==> src/rtl/mdu_iter.sv <==
// Iterative multiply/divide unit owning HI/LO: multi-cycle mult/multu/div/divu, single-cycle mthi/mtlo.
// Optional multiply-accumulate (madd/msub) enabled by defining MDU_MADD_EN.
module mdu_iter #(
    parameter int WIDTH      = 32,
    parameter int MUL_CYCLES = 5,
    parameter int DIV_CYCLES = 32
) (
    input  logic             clk,
    input  logic             reset_n,
    input  logic             start,
    input  logic [2:0]       op,
    input  logic [WIDTH-1:0] a,
    input  logic [WIDTH-1:0] b,
    output logic             busy,
    output logic             done,
    output logic [WIDTH-1:0] hi,
    output logic [WIDTH-1:0] lo
);

    localparam int MAXC = (MUL_CYCLES > DIV_CYCLES) ? MUL_CYCLES : DIV_CYCLES;
    localparam int CW   = $clog2(MAXC + 1);
    localparam logic [CW-1:0] MUL_LOAD = CW'(MUL_CYCLES - 1);
    localparam logic [CW-1:0] DIV_LOAD = CW'(DIV_CYCLES - 1);
    localparam logic [CW-1:0] CNT_ZERO = {CW{1'b0}};
    localparam logic [CW-1:0] CNT_ONE  = CW'(1);

    localparam logic [2:0] OP_MULT  = 3'b000;
    localparam logic [2:0] OP_MULTU = 3'b001;
    localparam logic [2:0] OP_DIV   = 3'b010;
    localparam logic [2:0] OP_DIVU  = 3'b011;
    localparam logic [2:0] OP_MTHI  = 3'b100;
    localparam logic [2:0] OP_MTLO  = 3'b101;
`ifdef MDU_MADD_EN
    localparam logic [2:0] OP_MADD  = 3'b110;
    localparam logic [2:0] OP_MSUB  = 3'b111;
`endif

    typedef enum logic [1:0] {
        S_IDLE = 2'b00,
        S_MUL  = 2'b01,
        S_DIV  = 2'b10
    } state_t;

    state_t               state_q, state_d;
    logic [CW-1:0]        cnt_q, cnt_d;
    logic [2:0]           op_q, op_d;
    logic [WIDTH-1:0]     a_q, a_d;
    logic [WIDTH-1:0]     b_q, b_d;
    logic [WIDTH-1:0]     rem_q, rem_d;
    logic [WIDTH-1:0]     quo_q, quo_d;
    logic                 quo_neg_q, quo_neg_d;
    logic                 rem_neg_q, rem_neg_d;
    logic                 div0_q, div0_d;
    logic [WIDTH-1:0]     hi_q, hi_d;
    logic [WIDTH-1:0]     lo_q, lo_d;
    logic                 busy_q, busy_d;
    logic                 done_q, done_d;

    logic                 div_sgn_s;
    logic [WIDTH:0]       rem_sh_s;
    logic [WIDTH:0]       trial_s;
    logic [WIDTH-1:0]     rem_nxt_s;
    logic [WIDTH-1:0]     quo_nxt_s;
    logic [WIDTH-1:0]     quo_fin_s;
    logic [WIDTH-1:0]     rem_fin_s;
    logic                 mul_sgn_s;
    logic [2*WIDTH-1:0]   ext_a_s;
    logic [2*WIDTH-1:0]   ext_b_s;
    logic [2*WIDTH-1:0]   prod_s;
    logic [2*WIDTH-1:0]   mul_res_s;

    function automatic logic [WIDTH-1:0] magnitude(input logic [WIDTH-1:0] v, input logic sgn);
        if (sgn && v[WIDTH-1]) begin
            magnitude = -v;
        end else begin
            magnitude = v;
        end
    endfunction

    // Restoring divide step on magnitudes: quo_q shifts the dividend out while collecting quotient bits.
    always_comb begin
        rem_sh_s  = {rem_q, quo_q[WIDTH-1]};
        trial_s   = rem_sh_s - {1'b0, b_q};
        if (!trial_s[WIDTH]) begin
            rem_nxt_s = trial_s[WIDTH-1:0];
            quo_nxt_s = {quo_q[WIDTH-2:0], 1'b1};
        end else begin
            rem_nxt_s = rem_sh_s[WIDTH-1:0];
            quo_nxt_s = {quo_q[WIDTH-2:0], 1'b0};
        end
        quo_fin_s = quo_neg_q ? -quo_nxt_s : quo_nxt_s;
        rem_fin_s = rem_neg_q ? -rem_nxt_s : rem_nxt_s;
    end

    // Full-width product of the latched operands, optionally folded into the current {hi,lo}.
    always_comb begin
        mul_sgn_s = (op_q != OP_MULTU);
        ext_a_s   = mul_sgn_s ? {{WIDTH{a_q[WIDTH-1]}}, a_q} : {{WIDTH{1'b0}}, a_q};
        ext_b_s   = mul_sgn_s ? {{WIDTH{b_q[WIDTH-1]}}, b_q} : {{WIDTH{1'b0}}, b_q};
        prod_s    = ext_a_s * ext_b_s;
`ifdef MDU_MADD_EN
        if (op_q == OP_MADD) begin
            mul_res_s = {hi_q, lo_q} + prod_s;
        end else if (op_q == OP_MSUB) begin
            mul_res_s = {hi_q, lo_q} - prod_s;
        end else begin
            mul_res_s = prod_s;
        end
`else
        mul_res_s = prod_s;
`endif
    end

    // Next-state logic: launch from IDLE, count down, commit result to hi/lo on the last busy cycle.
    always_comb begin
        state_d   = state_q;
        cnt_d     = cnt_q;
        op_d      = op_q;
        a_d       = a_q;
        b_d       = b_q;
        rem_d     = rem_q;
        quo_d     = quo_q;
        quo_neg_d = quo_neg_q;
        rem_neg_d = rem_neg_q;
        div0_d    = div0_q;
        hi_d      = hi_q;
        lo_d      = lo_q;
        busy_d    = busy_q;
        done_d    = 1'b0;
        div_sgn_s = (op == OP_DIV);

        case (state_q)
            S_IDLE: begin
                if (start) begin
                    case (op)
`ifdef MDU_MADD_EN
                        OP_MULT, OP_MULTU, OP_MADD, OP_MSUB: begin
`else
                        OP_MULT, OP_MULTU: begin
`endif
                            state_d = S_MUL;
                            cnt_d   = MUL_LOAD;
                            busy_d  = 1'b1;
                            op_d    = op;
                            a_d     = a;
                            b_d     = b;
                        end
                        OP_DIV, OP_DIVU: begin
                            state_d   = S_DIV;
                            cnt_d     = DIV_LOAD;
                            busy_d    = 1'b1;
                            op_d      = op;
                            a_d       = a;
                            b_d       = magnitude(b, div_sgn_s);
                            quo_d     = magnitude(a, div_sgn_s);
                            rem_d     = {WIDTH{1'b0}};
                            quo_neg_d = div_sgn_s & (a[WIDTH-1] ^ b[WIDTH-1]);
                            rem_neg_d = div_sgn_s & a[WIDTH-1];
                            div0_d    = (b == {WIDTH{1'b0}});
                        end
                        OP_MTHI: hi_d = a;
                        OP_MTLO: lo_d = a;
                        default: ;
                    endcase
                end else begin
                    state_d = S_IDLE;
                end
            end
            S_MUL: begin
                if (cnt_q == CNT_ZERO) begin
                    {hi_d, lo_d} = mul_res_s;
                    done_d       = 1'b1;
                    busy_d       = 1'b0;
                    state_d      = S_IDLE;
                end else begin
                    cnt_d = cnt_q - CNT_ONE;
                end
            end
            S_DIV: begin
                rem_d = rem_nxt_s;
                quo_d = quo_nxt_s;
                if (cnt_q == CNT_ZERO) begin
                    if (div0_q) begin
                        lo_d = {WIDTH{1'b1}};
                        hi_d = a_q;
                    end else begin
                        lo_d = quo_fin_s;
                        hi_d = rem_fin_s;
                    end
                    done_d  = 1'b1;
                    busy_d  = 1'b0;
                    state_d = S_IDLE;
                end else begin
                    cnt_d = cnt_q - CNT_ONE;
                end
            end
            default: begin
                state_d = S_IDLE;
                busy_d  = 1'b0;
            end
        endcase
    end

    // State and datapath registers; reset aborts any op in flight and clears HI/LO.
    always_ff @(posedge clk or negedge reset_n) begin
        if (!reset_n) begin
            state_q   <= S_IDLE;
            cnt_q     <= CNT_ZERO;
            op_q      <= 3'b000;
            a_q       <= {WIDTH{1'b0}};
            b_q       <= {WIDTH{1'b0}};
            rem_q     <= {WIDTH{1'b0}};
            quo_q     <= {WIDTH{1'b0}};
            quo_neg_q <= 1'b0;
            rem_neg_q <= 1'b0;
            div0_q    <= 1'b0;
            hi_q      <= {WIDTH{1'b0}};
            lo_q      <= {WIDTH{1'b0}};
            busy_q    <= 1'b0;
            done_q    <= 1'b0;
        end else begin
            state_q   <= state_d;
            cnt_q     <= cnt_d;
            op_q      <= op_d;
            a_q       <= a_d;
            b_q       <= b_d;
            rem_q     <= rem_d;
            quo_q     <= quo_d;
            quo_neg_q <= quo_neg_d;
            rem_neg_q <= rem_neg_d;
            div0_q    <= div0_d;
            hi_q      <= hi_d;
            lo_q      <= lo_d;
            busy_q    <= busy_d;
            done_q    <= done_d;
        end
    end

    assign busy = busy_q;
    assign done = done_q;
    assign hi   = hi_q;
    assign lo   = lo_q;

endmodule

==> config.mk <==
export PLATFORM = ihp-sg13g2
export DESIGN_NAME = mdu_iter
export DESIGN_NICKNAME = d
export VERILOG_FILES = /design/src/rtl/mdu_iter.sv
export SDC_FILE = /design/constraint.sdc
export NUM_CORES = 2
export LEC_CHECK = 0
export BUFFER_PORTS_ARGS = -buffer_cell sg13g2_buf_2
export CORE_MARGIN = 25
export CORE_UTILIZATION = 60
export DETAILED_ROUTE_END_ITERATION = 12
export PLACE_DENSITY = 0.78
export REMOVE_ABC_BUFFERS = 1
export SETUP_SLACK_MARGIN = 0.4
export SLEW_MARGIN = 20
export SYNTH_ARGS = -nofsm -noshare
export SYNTH_HDL_FRONTEND = slang
export SYNTH_SLANG_ARGS = --single-unit
==> constraint.sdc <==
create_clock -name clk -period 4.9 [get_ports clk]
set_clock_uncertainty 0.05 [all_clocks]
set_input_delay 0.245 -clock clk [delete_from_list [all_inputs] [get_ports clk]]
set_output_delay 0.245 -clock clk [all_outputs]
set_load 0.01 [all_outputs]
Word-level counts from Yosys, hierarchy flattened
Index checks and enable logic that the tools add are counted.
{"block": "totals", "ramBits": 0, "rom_bits": 0, "latch_bits": 0, "wordCells": 107, "n_memories": 0, "register_bits": 208}
{"block": "classes", "order_cmp": 0, "bitwise": 3, "add_sub_neg": 6, "n_eq_ne": 19, "n_shift": 0, "div_mod_pow": 0, "multipliers": 1, "n_reduce_logical": 23, "muxes": 41}
{"cell": "$mux 32", "n": 19}
{"cell": "$pmux 32 s2", "n": 3}
{"cell": "$pmux 32 s3", "n": 2}
{"cell": "$mux 64", "n": 2}
{"cell": "$neg 32->32", "n": 4}
{"cell": "$mul 64x64->64", "n": 1}
{"cell": "$sub 33x32->33", "n": 1}
{"cell": "$logic_not 32->1", "n": 1}
{"cell": "$pmux 6 s2", "n": 2}
{"cell": "$ne 2x2->1 const B", "n": 8}
{"cell": "$reduce_and 3->1", "n": 5}
{"cell": "$mux 6", "n": 2}
{"cell": "$reduce_and 5->1", "n": 2}
{"cell": "$pmux 2 s2", "n": 2}
{"cell": "$eq 3x2->1 const B", "n": 2}
{"cell": "$eq 3x3->1 const B", "n": 2}
{"cell": "$logic_not 6->1", "n": 1}
{"cell": "$mux 1", "n": 6}
{"cell": "$reduce_bool 2->1", "n": 3}
{"cell": "$reduce_or 2->1", "n": 3}
{"cell": "$sub 6x1->6 const B", "n": 1}
{"cell": "$mux 2", "n": 2}
{"cell": "$ne 4x4->1 const B", "n": 1}
{"cell": "$reduce_and 4->1", "n": 1}
{"cell": "15 further kinds", "n": 17}

Longest topological paths before layout
{"block": "depth", "depth_word": 7, "ltp_mapped": 53, "ltp_nobuf": 38}

Worst setup path after synthesis
No wires, ideal clock.
{"block": "synth_path", "path_type": "reg2reg", "from": "register a_q[8]", "to": "register hi_q[29], in the netlist hi[29]", "slack_ps": -508, "t_arrival_ps": 5230, "path_stages_with_launch": 48, "path_buffers": 9, "period_less_slack_ps": 5408, "cell_sequence": "dfrbpq_1 -> buf_8 -> buf_16 -> buf_16 -> xnor2_1 -> xnor2_1 -> buf_8 -> xnor2_1 -> xnor2_1 -> xnor2_1 -> mux2_1 -> xor2_1 -> xnor2_1 -> xor2_1 -> xor2_1 -> buf_4 -> xnor2_1 -> buf_4 -> [... 12 more ...] -> o21ai_1 -> a21o_1 -> a21o_1 -> nand3_1 -> a21oi_1 -> o21ai_1 -> nand3b_1 -> a221oi_1 -> buf_2 -> nor3_1 -> o21ai_1 -> a21oi_2 -> o21ai_1 -> xnor2_1 -> a21oi_1 -> or2_1 -> a22oi_1 -> a21oi_1"}
{"block": "synth_via", "elab_chain_len": 4}
{"element": "from (decl)", "line_no": "47", "source": "logic [WIDTH-1:0] a_q, a_d;"}
{"element": "from (signal assigned)", "line_no": "210", "source": "a_q <= {WIDTH{1'b0}};"}
{"element": "$mux 64", "line_no": "98", "source": "ext_a_s = mul_sgn_s ? {{WIDTH{a_q[WIDTH-1]}}, a_q} : {{WIDTH{1'b0}}, a_q};"}
{"element": "$mul 64x64->64", "line_no": "100", "source": "prod_s = ext_a_s * ext_b_s;"}
{"element": "$mux 32", "line_no": "170", "source": "if (cnt_q == CNT_ZERO) begin"}
{"element": "$pmux 32 s3", "line_no": "132", "source": "case (state_q)"}
{"element": "to (signal assigned)", "line_no": "217", "source": "hi_q <= {WIDTH{1'b0}};"}
{"element": "to (signal assigned)", "line_no": "232", "source": "hi_q <= hi_d;"}
{"element": "to (decl)", "line_no": "54", "source": "logic [WIDTH-1:0] hi_q, hi_d;"}
No other way between the ends. The select of a mux whose other input is x is not followed.
A chain may end at the register's enable or synchronous reset.

Worst setup path after layout
{"block": "layout_path", "from": "register b_q[5]", "to": "register hi_q[10], in the netlist hi[10]"}
{"block": "layout_via", "elab_chain_len": 7}
{"element": "from (decl)", "line_no": "48", "source": "logic [WIDTH-1:0] b_q, b_d;"}
{"element": "from (signal assigned)", "line_no": "211", "source": "b_q <= {WIDTH{1'b0}};"}
{"element": "parallel branches: the longest is 6 deep, another holds $mul 64x64->64"}
{"element": "$pmux 32 s3 (*)", "line_no": "132"}
Every way passes the cells marked *. The select of a mux whose other input is x is not followed.

==> metrics.csv <==
metric;value;unit
Final Slew Violations;0;
Tightest Pin Transition;724;ps
ANT nets after route;0;
Final Hold Fails;0;
register area;10200;µm²
commonest non-fill, non-tap cell in the layout;buf_1;
Syn Area/Cell;11.2;µm²
I/O Pins;136;
CP Max Fanout;4;
Post-Place Setup Slack;-1610;ps
crit path kind;reg -> reg;
Clk Latency, worst-skew pair;320;ps
sequential fraction of the synthesis area;6.47;%
mux share of post-synthesis cell area;1.33;%
multi-input logic area;124000;µm²
GP Congestion;0.682;
H-tree depth;2;
final worst slack;-2900;ps
Tap Count;0;
die width;562;µm
CTS tree;built;
Max-Cap Viols;0;
CP max-delay cell;xnor2_1;
Nets;19000;
Slew headroom;71.1;%
DR vias;131000;
area grow syn2layout;24.3;%
number of global-route vias before repair;109000;
initial core utilization;60.3;%
RSZ-0062 raised after global routing;true;
area fraction in compound gates after synthesis;20.9;%
Max Fclk;128;MHz
YS warnings;1;
CTS Root Buffer Type;buf_16;
Hold WC Path Type;in -> reg;
Synth Register Bits;208;
vias per cell;6.93;
hold-fix buffers at CTS;0;
initial antenna violation count;3;
Critical Path RT;5010;ps
simple-gate share of the synthesized area;28.7;%
ratio of cells with drive above 1 in the final layout;9.46;%
pins over their fanout limit;0;
Final min period;7800;ps
clock-pin slew on the worst setup and hold paths;40;ps
final core utilization;75.0;%
die height;562;µm
Sink Count;208;
Core ar.;261000;µm²
aggregate global routing overflow;0;
Critical Path AT;7910;ps
final setup vio count;69;
Die Area;316000;µm²
pin count of the biggest net entering global routing;9;
Setup crit start kind;flop;
status;finished, violations left;
largest family of logic cells by synthesized area;simple AND/OR/NAND/NOR gates;
Synth Cell Area;158000;µm²
PortBufs;135;
wire length of the first global-routing pass;794;mm
Min Hold Slack;112;ps
count of cell types in the netlist;42;
drt total wl;605;mm
clock buffer depth;3;
CTS buffer count;31;
First DRT Iteration DRCs;17700;
Final period util;159;%
HPWL Detailed;418;mm
Residual DRC;0;
CP dominant cell by count;buf_1;
violated checks;negative setup slack;
routed len/inst;31.9;µm
First-pass DRT Iterations;13;
CP endpoint kind;flop;
Fillers;10500;
crit-path max cell delay;290;ps
XOR/XNOR Fraction of Synth Area;27.3;%
most frequent cells in the layout;buf_1 (5,243), xnor2_1 (2,223), nand2_1 (2,158), o21ai_1 (1,485), nor2_1 (953);
main flop type after synthesis;dfrbpq_1;
GRT Util Overall;21.1;%
Rows;135;
Cells after Synth;14100;
[stage by stage]
stage          cell area [µm²]  TNS (ps)  std cells
4_1_cts                 193000    -22530      18800
6_report                196000   -106390      19000
3_5_place_dp            187000    -39490      18300
5_1_grt                 196000   -107450      19000
3_3_place_gp            187000    -25750      18300
2_1_floorplan           135000   -100310      12300
[logic make-up (layout without fill, tap and decap cells)]
| kind of cell | count (synthesis) | count (layout) |
|---|---|---|
| compound gates | 3309 | 3309 |
| other cells | 0 | 2 |
| flops | 208 | 208 |
| buf+inv | 2131 | 6988 |
| xor+xnor | 2959 | 2959 |
| simple gates | 5394 | 5394 |
| mux | 114 | 114 |
[cell usage after synthesis, types with 139 or more instances]
master    number  area share (%)
nor2_1       979             4.5
nor2b_1      199             1.1
o21ai_1     1485             8.6
nand3_1      268             1.5
a221oi_1     139             1.3
xor2_1       736             6.8
buf_1        976             4.5
a21oi_1      920             5.3
buf_8        293             4.4
nand2b_1     306             1.8
and2_1       318             1.8
a22oi_1      380             2.6
buf_2        288             1.7
nand2_1     2200              10
buf_4        157             1.4
nor3_1       176             1.0
a21o_1       337             2.7
nand4_1      263             1.8
dfrbpq_1     208             6.5
or2_1        300             1.7
xnor2_1     2223              20
inv_1        328             1.1
[worst max-delay path: cells and delay by family, from the launching register on]
kind / cells / cell delay, ps
xor gates and xnor gates: 7 / 1280
and+or+nand+nor: 10 / 1390
buffers and inverters: 32 / 2950
muxes: 1 / 110
AOI/OAI and AO/OA: 11 / 1630
DFF: 1 / 200
[sequential cells by signal, indices dropped and copies added, names as in the netlist]
signal and flops:
a_q 32, b_q 32, busy 1, cnt_q 6, div0_q 1, done 1
hi 32, lo 32, op_q 3, quo_neg_q 1, quo_q 32, rem_neg_q 1
rem_q 32, state_q 2
[routing by layer]
metal	share of wire (%)	vias to the layer above	wire length [µm]	track usage, %
Metal1	-	56000	-	-
Metal2	36	56700	215000	46.3
Metal3	37	16700	224000	30.3
Metal4	24	2046	147000	8.34
Metal5	3.1	-	18600	1.49
[layout make-up]
| cell class | instances | area share, % |
|---|---|---|
| multi-input combinational | 11800 | 63.4 |
| timing repair buffer | 6615 | 29.6 |
| sequential | 208 | 5.23 |
| inverter | 340 | 0.962 |
| clock buffer | 33 | 0.764 |
| antenna | 2 | 0.00556 |
[what timing repair did]
action                     4_1_cts  5_1_grt
pin swaps                      344      264
setup endpoints to repair       60       86
setup buffers                  461      216
gates resized for setup        258      238
[final timing paths]
check	startpoint	to	slack (ps)	cells past startpoint
max in group asynchronous	reset_n	lo[2]	3050	5
setup reg to reg	b_q[5]	hi[10]	-2900	61
hold / removal	b[29]	b_q[29]	110	3
min in group asynchronous	reset_n	rem_q[2]	270	1
setup / recovery	b_q[5]	hi[10]	-2900	61
hold reg to reg	cnt_q[5]	cnt_q[5]	230	1
Power is left out: the tool's default activity adds up to more than one toggle a clock period on the data nets, which glitch-free logic cannot reach.
